==> src/rtl/stress_vote_window.sv <==
// Sliding-window majority vote over SVM classifications with hysteresis.
// Each accepted sample is evaluated one edge after it updates the window counts.
module stress_vote_window #(
   parameter int WIN_LEN = 8,
   parameter int THRESH  = 5,
   parameter int RELEASE = 3,
   parameter int CW      = 7
) (
   input  logic          CLK,
   input  logic          RESET,
   input  logic          sample_classification,
   input  logic          classify_sample_done,
   input  logic          clear,
   output logic          stress_flag,
   output logic          stress_onset,
   output logic          vote_valid,
   output logic [CW-1:0] ones_count,
   output logic [CW-1:0] fill_count,
   output logic          window_full
);

   // state   | meaning
   // FILL_ST | window not yet full, accepted samples are not voted on
   // RUN_ST  | window full, every accepted sample produces a vote
   typedef enum logic {FILL_ST, RUN_ST} state_t;

   localparam logic [CW-1:0] WIN_CNT  = CW'(WIN_LEN);
   localparam logic [CW-1:0] LAST_CNT = CW'(WIN_LEN - 1);
   localparam logic [CW-1:0] THR_CNT  = CW'(THRESH);
   localparam logic [CW-1:0] REL_CNT  = CW'(RELEASE);

   state_t               state_q, state_d;
   logic [WIN_LEN-1:0]   window_q, window_d;
   logic [CW-1:0]        ones_q, ones_d;
   logic [CW-1:0]        fill_q, fill_d;
   logic                 pend_q, pend_d;
   logic                 flag_q, flag_d;
   logic                 onset_q, onset_d;
   logic                 vote_q, vote_d;
   logic [CW-1:0]        new_bit, old_bit;

   assign new_bit = {{(CW-1){1'b0}}, sample_classification};
   assign old_bit = {{(CW-1){1'b0}}, window_q[WIN_LEN-1]};

   always_comb begin
      state_d  = state_q;
      window_d = window_q;
      ones_d   = ones_q;
      fill_d   = fill_q;
      flag_d   = flag_q;
      pend_d   = 1'b0;
      onset_d  = 1'b0;
      vote_d   = 1'b0;
      if (clear) begin
         state_d  = FILL_ST;
         window_d = '0;
         ones_d   = '0;
         fill_d   = '0;
         flag_d   = 1'b0;
      end else begin
         // ones_q already reflects the pending sample; a newer sample may update it this same edge
         if (pend_q && (state_q == RUN_ST)) begin
            vote_d = 1'b1;
            if (!flag_q && (ones_q >= THR_CNT)) begin
               flag_d  = 1'b1;
               onset_d = 1'b1;
            end else if (flag_q && (ones_q <= REL_CNT)) begin
               flag_d = 1'b0;
            end
         end
         if (classify_sample_done) begin
            window_d = {window_q[WIN_LEN-2:0], sample_classification};
            pend_d   = 1'b1;
            if (fill_q == WIN_CNT) begin
               ones_d = ones_q + new_bit - old_bit;
            end else begin
               ones_d = ones_q + new_bit;
               fill_d = fill_q + 1'b1;
               if (fill_q == LAST_CNT) state_d = RUN_ST;
            end
         end
      end
   end

   always_ff @(posedge CLK or posedge RESET) begin
      if (RESET) begin
         state_q  <= FILL_ST;
         window_q <= '0;
         ones_q   <= '0;
         fill_q   <= '0;
         pend_q   <= 1'b0;
         flag_q   <= 1'b0;
         onset_q  <= 1'b0;
         vote_q   <= 1'b0;
      end else begin
         state_q  <= state_d;
         window_q <= window_d;
         ones_q   <= ones_d;
         fill_q   <= fill_d;
         pend_q   <= pend_d;
         flag_q   <= flag_d;
         onset_q  <= onset_d;
         vote_q   <= vote_d;
      end
   end

   assign stress_flag  = flag_q;
   assign stress_onset = onset_q;
   assign vote_valid   = vote_q;
   assign ones_count   = ones_q;
   assign fill_count   = fill_q;
   assign window_full  = (fill_q == WIN_CNT);

endmodule

==> config.mk <==
export PLATFORM = ihp-sg13g2
export DESIGN_NAME = stress_vote_window
export DESIGN_NICKNAME = d
export VERILOG_FILES = /design/src/rtl/stress_vote_window.sv
export SDC_FILE = /design/constraint.sdc
export NUM_CORES = 1
export LEC_CHECK = 0
export BUFFER_PORTS_ARGS = -buffer_cell sg13g2_buf_2
export CAP_MARGIN = 10
export CORE_MARGIN = 20
export CORE_UTILIZATION = 45
export DETAILED_ROUTE_END_ITERATION = 7
export PLACE_DENSITY = 0.66
export SLEW_MARGIN = 20
export SYNTH_ARGS = -nofsm -noshare
export SYNTH_HDL_FRONTEND = slang
export SYNTH_SLANG_ARGS = --single-unit
==> constraint.sdc <==
create_clock -name CLK -period 1.8 [get_ports CLK]
set_input_delay 0.09 -clock CLK [delete_from_list [all_inputs] [get_ports CLK]]
set_output_delay 0.09 -clock CLK [all_outputs]
set_load 0.05 [all_outputs]
# Word-level counts from Yosys, hierarchy flattened

Index checks and enable logic that the tools add are counted.

Word-level logic and storage cells: 50
Input bits: 5
Output and inout port bits: 18
Flip-flop bits (word level): 27

Multiplexer cells: 23
Add/subtract/negate cells: 3
Eq/ne operators: 3
$lt $le $gt $ge: 2
Reductions and logical operators: 11

Operators by type and width:

| kind                  | count |
|---|---|
| $mux W7               | 6 |
| $mux W8               | 2 |
| $mux W1               | 15 |
| $add A7 B1 Y7         | 1 |
| $add A7 B1 Y7 const B | 1 |
| $eq A7 B3 Y1 const B  | 1 |
| $eq A7 B4 Y1 const B  | 1 |
| $ge A7 B3 Y1 const B  | 1 |
| $le A7 B2 Y1 const B  | 1 |
| $sub A7 B1 Y7         | 1 |
| $reduce_bool A2 Y1    | 3 |
| $reduce_and A2 Y1     | 2 |
| $logic_and A1 B1 Y1   | 3 |
| $reduce_and A3 Y1     | 1 |
| $reduce_bool A3 Y1    | 1 |
| $ne A2 B2 Y1 const B  | 1 |
| $logic_not A1 Y1      | 1 |

# Longest topological paths before layout

Gate-level depths: netlist of run 1.

Depth after elaboration: 6
Gate-level depth with buffers: 6
Mapped depth without buffers: 5

# Least setup slack after synthesis of run 1

OpenSTA, ideal clock, no wires.

Kind: reg-to-reg
From: reg fill_q[3], in the netlist fill_count[3]
To: reg ones_q[1], in the netlist ones_count[1]
Setup time: 0.122 ns
Slack: 0.552 ns
Clock period less this slack: 1.248 ns
Data required time: 1.678 ns
Stages on the path, launching flop included: 7
Path buffers: 1
Data arrival time: 1.126 ns
Cell sequence: dfrbpq_1 nor2b_1 nand4_1 buf_4 or3_1 a21oi_2 mux2_1

Word-level cells in the longest chain between the ends: 4

RTL lines:

| element                | line | RTL |
|---|---|---|
| start, declared        | 35   | `logic [CW-1:0] fill_q, fill_d;` |
| start signal, assigned | 99   | `fill_q <= fill_d;` |
| $eq A7 B4 Y1           | 74   | `if (fill_q == WIN_CNT) begin` |
| $mux W7                | 74   |  |
| $mux W7                | 71   | `if (classify_sample_done) begin` |
| $mux W7                | 54   | `if (clear) begin` |
| end signal, assigned   | 98   | `ones_q <= ones_d;` |
| end, declared          | 34   | `logic [CW-1:0] ones_q, ones_d;` |

No other way between the ends. The select of a mux whose other input is x is not followed.
A chain may end at the register's enable or synchronous reset.

# Worst setup path after layout of run 1

From: reg fill_q[3], in the netlist fill_count[3]
To: reg ones_q[6], in the netlist ones_count[6]

Same word-level chain as after synthesis.

==> out/qor.txt, run 1 <==
Max-slew violation count: 0
Sw frac: 0.154
Cell Count, Final, Fillers Out: 185
Worst slew pin tran: 0.378 ns
DR pass1 iterations: 4
Via density: 5.98
Reg2reg end: ones_count[6]$_DFFE_PP0P_
Die ar.: 13200 µm²
Finished Cell Area: 2860 µm²
Crit-path cells: nor2b_1 > nand4_1 > buf_2 > nor2_2 > mux2_1 > mux2_1
Die Width: 115 µm
Clock latency on the worst-skew pair: 0.19 ns
Post-synthesis cell count: 149
Die Height: 115 µm
Dpl hpwl: 3270 µm
Max-fanout violation count: 0
Distinct cells, synth: 27
Synthesis-to-finish area growth: 13.1%
Final WL: 4200 µm
Synthesized cell area: 2530 µm²
Setup-failing EPs final: 0
Hold endpoint: window_q[0]$_DFFE_PP0P_
Max incr delay on CP: 0.35 ns
Initial core utilization: 0.473
Hold path cells: 3
Max clock buf depth: 2
Fillers: 307
Buf/Inv on CP: 1
Max Cap Viol: 0
Reg power frac: 0.739
Clock Skew: 0.00445 ns
Category of the most critical setup path: reg -> reg
Combinational Power Share: 0.058
Row cnt: 19
CP max FO: 7
CTS tree: done
Crit share post-route: 0.803
Power Density: 391 nW/µm²
Fin Setup TNS: 0 ns
Synth area leaders: dfrbpq_1 52%, nand2_1 6.9%, nor2_1 5.7%, a21oi_1 4.3%, mux2_1 3.6%
Pint: 0.000944 W
Reg2Reg Depth: 6
Placed instance count: 179
Capturing element type of the critical path: flop
Tmin final: 1.44 ns
Postcts setup bufs: 0
#FFs+latches synth: 27
# Taps: 0
RSZ-0062 raised after global routing: false
CP arrival: 1.52 ns
Largest net degree at the start of global routing: 9
F_max: 0.692 GHz
Starting DRT DRC Count: 47
Fin. Hold Viols: 0
Clk pwr share: 0.204
Ys flop type: dfrbpq_1
Status: finished, final reports clean
Layout cell share with drive strength beyond 1: 0.189
Total GRT Usage: 0.0473
Port buffer count: 22
Vias in the first global route: 1129
CORE AREA: 5340 µm²
Routed WL per cell: 22.7 µm
Syn_nets: 154
Hold slack: 0.131 ns
HP Class: in -> reg
CTS Root Cell: buf_4
Lkg Pwr: 167 nW
First-pass GRT wire length: 6830 µm
Initial antenna violation count: 0
Via count: 1107
Reg clk slew, reported paths: 0.05 ns
Hold Buf Count CTS: 0
CTS resizes: 0
R2r setup slk: 0.36 ns
Sequential area share after synthesis: 0.524
RePlAce Congestion: 0.471
Worst R2R Start: fill_count[3]$_DFFE_PP0P_
Yosys top cell by area: dfrbpq_1
Nets: 191
CTS buffer count: 5
Most common cell in the netlist: dfrbpq_1
Most frequent CP cell: mux2_1
DR DRC count: 0
Placed cell areas: 2780 µm²
Crit-path leading delay family: simple AND/OR/NAND/NOR gates
Critical Path RT: 1.88 ns
Slowest-stage cell, CP: nand4_1
Mean post-synth cell area: 17.0 µm²
H-tree level count: 2
VDD IR-drop max: 4.58 mV
Min-delay src: sample_classification
CP Launch Type: flop
Slew headroom: 0.849
Area share of the largest cell type after synthesis: 0.524
Warnings from Yosys: 1
Io pins: 23
Sink Count: 27
NetSw: 0.000171 W
Synth top cells by count: 27 x dfrbpq_1, 24 x nand2_1, 20 x nor2_1, 12 x a21oi_1, 8 x nor2b_1
Routed Antenna Nets: 0
Grt total ovfl: 0
N_diodes: 0
[worst max-delay path by stage]
stage,start,end,slack [ns],cells after the start
after CTS,fill_count[3]$_DFFE_PP0P_,ones_count[6]$_DFFE_PP0P_,0.36,6
after detailed placement,fill_count[3]$_DFFE_PP0P_,ones_count[6]$_DFFE_PP0P_,0.39,6
after floorplan,fill_count[3]$_DFFE_PP0P_,ones_count[1]$_DFFE_PP0P_,0.55,6
after global routing,fill_count[3]$_DFFE_PP0P_,ones_count[5]$_DFFE_PP0P_,0.28,6
after global placement,fill_count[3]$_DFFE_PP0P_,ones_count[6]$_DFFE_PP0P_,0.45,6
final,fill_count[3]$_DFFE_PP0P_,ones_count[6]$_DFFE_PP0P_,0.36,6
[cell type report]
cell class | count | area (µm²) | share of cell area
inverter | 5 | 27.2 | 0.00953
multi-input combinational | 111 | 1120 | 0.394
sequential | 27 | 1320 | 0.463
clock buffer | 5 | 72.6 | 0.0254
clock inverter | 1 | 5.44 | 0.00191
timing repair buffer | 36 | 303 | 0.106
[metrics by stage]
step	util	total power, W	worst slack, ns
finish	0.534	0.00112	0.355
global route	0.534	0.00115	0.278
CTS	0.534	0.00112	0.362
detailed placement	0.520	0.000900	0.389
global placement	0.520	0.000899	0.455
floorplan	-	0.000877	0.552
[cells in the final DEF, fill, tap and decap left out, drive strengths merged]
master / n
buf: 41
dfrbpq: 27
nand2: 24
nor2: 21
a21oi: 13
nor2b: 8
mux2: 7
nand3: 6
xor2: 6
inv: 6
and3: 4
or3: 4
nand4: 3
o21ai: 3
nor4: 3
xnor2: 2
nand2b: 2
nor3: 2
and2: 1
a221oi: 1
or4: 1
[routing by layer]
layer	routed length, µm	GRT usage	vias up
Metal2	2490	0.130	498
Metal5	0	0	-
Metal1	-	-	595
Metal4	53	0	0
Metal3	1650	0.0674	14
[flip-flops by register name, summed over array words and instances, names as in the netlist]
signal / flops
window_q: 8
fill_count: 7
ones_count: 7
pend_q: 1
state_q: 1
stress_flag: 1
stress_onset: 1
vote_valid: 1
[power by group through the flow]
stage | registers [W] | clock network [W] | logic, W
5_1_grt | 0.000823 | 0.000259 | 0.0000721
3_3_place_gp | 0.000835 | 0 | 0.0000640
4_1_cts | 0.000824 | 0.000235 | 0.0000654
6_report | 0.000824 | 0.000227 | 0.0000643
3_5_place_dp | 0.000835 | 0 | 0.0000652
2_1_floorplan | 0.000845 | 0 | 0.0000326
[logic make-up (layout without fill, tap and decap cells)]
family	count (synthesis)	in the layout	share of synthesized area
simple gates	79	79	0.282
flops	27	27	0.524
compound gates	17	17	0.0654
buf+inv	11	47	0.0309
xor+xnor	8	8	0.0460
mux	7	7	0.0517
[worst reg2reg max path, stage by stage, from the launching register on]
cell and delay, ns:
dfrbpq_1 0.26, nor2b_1 0.15, nand4_1 0.35, buf_2 0.20, nor2_2 0.07, mux2_1 0.17
mux2_1 0.13
Power figures use the tool's default switching activity.
==> inputs of run 2 (changes only) <==
--- a/config.mk
+++ b/config.mk
@@ -10,7 +10,7 @@
 export CORE_MARGIN = 20
 export CORE_UTILIZATION = 45
 export DETAILED_ROUTE_END_ITERATION = 7
-export PLACE_DENSITY = 0.66
+export PLACE_DENSITY = 0.68
 export SLEW_MARGIN = 20
 export SYNTH_ARGS = -nofsm -noshare
 export SYNTH_HDL_FRONTEND = slang
==> constraint.sdc (replaced) <==
create_clock -name CLK -period 1.3 [get_ports CLK]
set_input_delay 0.065 -clock CLK [delete_from_list [all_inputs] [get_ports CLK]]
set_output_delay 0.065 -clock CLK [all_outputs]
set_load 0.05 [all_outputs]
==> out/qor.txt, run 2 (same netlist as run 1, synthesis figures left out) <==
Status: finished, final reports clean
Io pins: 23 (unchanged)
Routed WL per cell: 23.1 µm (+1.9%)
Final Core Density: 0.540 (+0.00509)
Worst R2R Start: fill_count[5]$_DFFE_PP0P_
DR DRC count: 0 (unchanged)
First-pass GRT wire length: 7310 µm (+7.0%)
Max incr delay on CP: 0.22 ns (-0.13 ns)
Max-fanout violation count: 0 (unchanged)
Slew headroom: 0.908 (+0.0590)
F_max: 0.814 GHz (+18%)
Lkg Pwr: 166 nW (-0.44%)
Pint: 0.00131 W (+38%)
Max Cap Viol: 0 (unchanged)
DR pass1 iterations: 4 (unchanged)
Placed instance count: 181 (+1.1%)
Fin. Hold Viols: 0 (unchanged)
CORE AREA: 5340 µm² (unchanged)
HP Class: in -> reg
Highest-count cells in the layout ignoring fill and taps: 27 x dfrbpq_1, 24 x nand2_1, 22 x buf_2, 20 x nor2_1, 16 x buf_1
H-tree level count: 2 (unchanged)
Placed cell areas: 2790 µm² (+0.52%)
Tmin final: 1.23 ns (-0.216 ns)
Crit path from: fill_count[5]$_DFFE_PP0P_
RSZ-0062 raised after global routing: false
Capturing element type of the critical path: flop
N_diodes: 0 (unchanged)
CTS buffer count: 5 (unchanged)
Reg power frac: 0.733 (-0.006)
Port buffer count: 22 (unchanged)
VDD IR-drop max: 2.89 mV (-37%)
CP arrival: 1.32 ns (-0.20 ns)
Nets: 194 (+1.6%)
Dpl hpwl: 3340 µm (+2.3%)
Clk pwr share: 0.208 (+0.004)
Min-delay src: sample_classification
Clock Skew: 0.0107 ns (+0.00627 ns)
Crit-path leading delay family: simple AND/OR/NAND/NOR gates
Combinational Power Share: 0.059 (about the same)
Max FFs per register: 8 (unchanged)
Initial antenna violation count: 0 (unchanged)
Reg clk slew, reported paths: 0.06 ns (about the same)
Commonest non-fill, non-tap cell in the layout: dfrbpq_1
Clock latency on the worst-skew pair: 0.20 ns (about the same)
Sink Count: 27 (unchanged)
Buf/Inv on CP: 2 (+1)
NetSw: 0.000248 W (+45%)
Max-slew violation count: 0 (unchanged)
Slowest-stage cell, CP: dfrbpq_1
Critical Path RT: 1.39 ns (-0.49 ns)
# Taps: 0 (unchanged)
Via count: 1122 (+1.4%)
Die Height: 115 µm (unchanged)
Vias in the first global route: 1198 (+6.1%)
CTS Root Cell: buf_4
Final WL: 4340 µm (+3.6%)
Die Width: 115 µm (unchanged)
Die ar.: 13200 µm² (unchanged)
Power Density: 539 nW/µm² (+38%)
Grt total ovfl: 0 (unchanged)
Crit-path cells: nor3_2 > nand4_1 > buf_4 > buf_1 > nor4_2 > a21oi_1 > mux2_1
Largest net degree at the start of global routing: 9 (unchanged)
Worst slew pin tran: 0.230 ns (-0.148 ns)
Initial core utilization: 0.473 (unchanged)
Fin Setup TNS: 0 ns (unchanged)
Routed Antenna Nets: 0 (unchanged)
CP Launch Type: flop
Row cnt: 19 (unchanged)
Setup-failing EPs final: 0 (unchanged)
Cell Count, Final, Fillers Out: 188 (+1.6%)
CTS tree: done
Synthesis-to-finish area growth: 14.2%
Max clock buf depth: 2 (unchanged)
Category of the most critical setup path: reg -> reg
Sw frac: 0.159 (+0.00587)
CP max FO: 8 (+1)
Total GRT Usage: 0.0504 (+0.00306)
Via density: 5.97 (-0.26%)
Largest Register: window_q
RePlAce Congestion: 0.460 (-2.3%)
Starting DRT DRC Count: 22 (-53%)
Crit share post-route: 0.945 (+0.143)
Finished Cell Area: 2880 µm² (+0.95%)
Layout cell share with drive strength beyond 1: 0.186 (-0.00302)
==> run 2: changes by cell type in the layout (fill, tap and decap cells not counted), sizes merged <==
cell | before | now
buf | 41 | 44
==> run 2: tightest hold or removal path, stage by stage <==
cell     delay, ns
buf_2         0.10
nand2_1       0.05
a21oi_1       0.05
==> run 2: per-stage QoR <==
stage / setup slack, ns / hold slack (ns) / power, W
2_1_floorplan: 0.0524 / 0.171 / 0.00121
3_3_place_gp: 0.130 / 0.280 / 0.00124
3_5_place_dp: 0.0635 / 0.285 / 0.00125
4_1_cts: 0.0485 / 0.0857 / 0.00156
5_1_grt: 0.00434 / 0.110 / 0.00160
6_report: 0.0713 / 0.0931 / 0.00155
==> run 2: timing repair <==
action / 4_1_cts / 5_1_grt
setup buffers: 0 / 1
gates resized for setup: 0 / 1
setup endpoints to repair: 0 / 3
hold buffers: 0 / 0
==> run 2: final cells by class <==
cell class,count,area [µm²]
multi-input combinational,111,1120
clock inverter,1,5.44
inverter,5,27.2
clock buffer,5,72.6
fill,303,2460
sequential,27,1320
timing repair buffer,39,330
==> run 2: worst paths after layout <==
kind	depth (start not counted)	slack [ns]	endpoint
min in group asynchronous	2	0.21	window_q[1]$_DFFE_PP0P_
min reg2reg	2	0.30	state_q$_DFFE_PP0P_
min	3	0.09	window_q[0]$_DFFE_PP0P_
max in group asynchronous	3	0.80	fill_count[0]$_DFFE_PP0P_
max	7	0.07	ones_count[4]$_DFFE_PP0P_
max reg2reg	7	0.07	ones_count[4]$_DFFE_PP0P_
==> run 2: power groups by stage <==
stage	clock [W]	combinational [W]	sequential, W
finish	0.000323	0.0000912	0.00114
global route	0.000356	0.000100	0.00114
CTS	0.000330	0.0000925	0.00114
detailed placement	0	0.0000917	0.00116
global placement	0	0.0000889	0.00116
floorplan	0	0.0000451	0.00117
==> run 2: layer usage <==
layer	track usage	wire length, µm	share of wire	vias to the layer above
Metal1	-	-	-	598
Metal2	0.136	2570	0.59	520
Metal3	0.0736	1760	0.40	4
Metal4	0	18	0.0041	0
Metal5	0	0	0	-
==> inputs of run 3 (changes only) <==
--- a/config.mk
+++ b/config.mk
@@ -8,9 +8,10 @@
 export BUFFER_PORTS_ARGS = -buffer_cell sg13g2_buf_2
 export CAP_MARGIN = 10
 export CORE_MARGIN = 20
-export CORE_UTILIZATION = 45
+export CORE_UTILIZATION = 35
 export DETAILED_ROUTE_END_ITERATION = 7
-export PLACE_DENSITY = 0.68
+export HOLD_SLACK_MARGIN = 0.02
+export PLACE_DENSITY = 0.55
 export SLEW_MARGIN = 20
 export SYNTH_ARGS = -nofsm -noshare
 export SYNTH_HDL_FRONTEND = slang
==> out/qor.txt, run 3 (same netlist as run 1, synthesis figures left out) <==
Status: finished, final reports clean
Largest net degree at the start of global routing: 9 (unchanged)
Layout cell share with drive strength beyond 1: 0.186 (unchanged)
DR DRC count: 0 (unchanged)
Critical Path RT: 1.37 ns (-0.02 ns)
Largest Register: window_q
Lkg Pwr: 250 nW (+51%)
Final Core Density: 0.430 (-0.110)
CP max FO: 8 (unchanged)
RePlAce Congestion: 0.473 (+2.8%)
Fillers: 417 (+38%)
R2r setup slk: 0.12 ns (+0.05 ns)
Die ar.: 15600 µm² (+18%)
Nets: 194 (unchanged)
Commonest non-fill, non-tap cell in the layout: dfrbpq_1
Crit-path leading delay family: simple AND/OR/NAND/NOR gates
Category of the most critical setup path: reg -> reg
Max incr delay on CP: 0.21 ns (about the same)
Slowest-stage cell, CP: dfrbpq_1
# Taps: 0 (unchanged)
Min-delay src: sample_classification
Max-slew violation count: 0 (unchanged)
CP Launch Type: flop
Reg clk slew, reported paths: 0.05 ns (about the same)
Vias in the first global route: 1187 (-0.92%)
DR pass1 iterations: 4 (unchanged)
Routed WL per cell: 23.2 µm (+0.51%)
N_diodes: 0 (unchanged)
CTS Root Cell: buf_4
Max Cap Viol: 0 (unchanged)
Worst slew pin tran: 0.261 ns (+0.0313 ns)
CTS tree: done
CORE AREA: 6710 µm² (+26%)
Slew headroom: 0.896 (-0.0125)
Routed Antenna Nets: 0 (unchanged)
CTS buffer count: 5 (unchanged)
Via density: 5.87 (-1.6%)
Postcts setup bufs: 0 (unchanged)
Crit share post-route: 0.905 (-0.0401)
Initial core utilization: 0.377 (-0.0960)
Power Density: 536 nW/µm² (-0.68%)
Crit-path cells: nor3_2 > nand4_1 > buf_4 > buf_1 > nor4_2 > a21oi_1 > mux2_1
Fin. Hold Viols: 0 (unchanged)
Grt total ovfl: 0 (unchanged)
Hold path cells: 3 (unchanged)
Tmin final: 1.18 ns (-0.0522 ns)
Total GRT Usage: 0.0412 (-0.00922)
VDD IR-drop max: 2.44 mV (-15%)
F_max: 0.850 GHz (+4.4%)
Reg2Reg Depth: 7 (unchanged)
Hold Buf Count CTS: 0 (unchanged)
Max FFs per register: 8 (unchanged)
Io pins: 23 (unchanged)
Placed cell areas: 2800 µm² (+0.26%)
CP arrival: 1.25 ns (-0.07 ns)
Fin Setup TNS: 0 ns (unchanged)
Starting DRT DRC Count: 35 (+59%)
Sink Count: 27 (unchanged)
Final WL: 4370 µm (+0.51%)
Synthesis-to-finish area growth: 14.2% (unchanged)
H-tree level count: 2 (unchanged)
Finished Cell Area: 2880 µm² (unchanged)
Row cnt: 21 (+2)
Highest-count cells in the layout ignoring fill and taps: 27 x dfrbpq_1, 24 x nand2_1, 22 x buf_2, 20 x nor2_1, 16 x buf_1
Buf/Inv on CP: 2 (unchanged)
Initial antenna violation count: 0 (unchanged)
Max-fanout violation count: 0 (unchanged)
Port buffer count: 22 (unchanged)
RSZ-0062 raised after global routing: false
First-pass GRT wire length: 7420 µm (+1.6%)
Hold endpoint: window_q[0]$_DFFE_PP0P_
Clock Skew: 0.00426 ns (-0.00646 ns)
Crit path from: fill_count[6]$_DFFE_PP0P_
Clock latency on the worst-skew pair: 0.19 ns (about the same)
Via count: 1104 (-1.6%)
Capturing element type of the critical path: flop
Die Width: 125 µm (+8.7%)
Dpl hpwl: 3370 µm (+0.82%)
Die Height: 125 µm (+8.7%)
CTS resizes: 0 (unchanged)
Worst R2R Start: fill_count[6]$_DFFE_PP0P_
HP Class: in -> reg
Max clock buf depth: 2 (unchanged)
Reg2reg end: ones_count[4]$_DFFE_PP0P_
Setup-failing EPs final: 0 (unchanged)
run 3: cell counts in the layout (fill, tap and decap cells not counted):
No cell type changed its count.
run 3: worst register-to-register path, stage by stage (launching register included):
cell and delay, ns:
dfrbpq_1 0.21, nor3_2 0.13, nand4_1 0.14, buf_4 0.13, buf_1 0.11, nor4_2 0.14, a21oi_1 0.06, mux2_1 0.15
run 3: metal layers:
layer	GRT usage	wire length [µm]	vias up
Metal5	0	0	-
Metal4	0.000300	29	0
Metal3	0.0624	1840	12
Metal2	0.108	2500	493
Metal1	-	-	599
run 3: worst max path at each step:
stage / to / slack [ns] / cells past startpoint
2_1_floorplan: ones_count[1]$_DFFE_PP0P_ / 0.05 / 6
3_3_place_gp: ones_count[4]$_DFFE_PP0P_ / 0.14 / 7
3_5_place_dp: ones_count[4]$_DFFE_PP0P_ / 0.12 / 7
4_1_cts: ones_count[4]$_DFFE_PP0P_ / 0.09 / 7
5_1_grt: ones_count[4]$_DFFE_PP0P_ / 0.02 / 7
6_report: ones_count[4]$_DFFE_PP0P_ / 0.12 / 7
run 3: cell type report:
| class | instances | area (µm²) | share of cell area |
|---|---|---|---|
| timing repair buffer | 39 | 330 | 0.115 |
| inverter | 5 | 27.2 | 0.00944 |
| clock inverter | 1 | 5.44 | 0.00189 |
| multi-input combinational | 111 | 1120 | 0.390 |
| sequential | 27 | 1320 | 0.459 |
| clock buffer | 5 | 72.6 | 0.0252 |
run 3: metrics by stage:
step	std cells	setup WS (ns)	hold slack [ns]	total power, W
final	188	0.123	0.108	0.00154
after global placement	182	0.137	0.280	0.00125
after global routing	188	0.0222	0.101	0.00159
after floorplan	149	0.0524	0.171	0.00121
after CTS	188	0.0913	0.0977	0.00155
after detailed placement	182	0.115	0.278	0.00125
run 3: where the power goes:
group / internal [W] / switching [W]
Combinational: 0.0000287 / 0.0000608
Sequential: 0.00113 / 0.00000788
Clock: 0.000145 / 0.000169
Total: 0.00131 / 0.000237
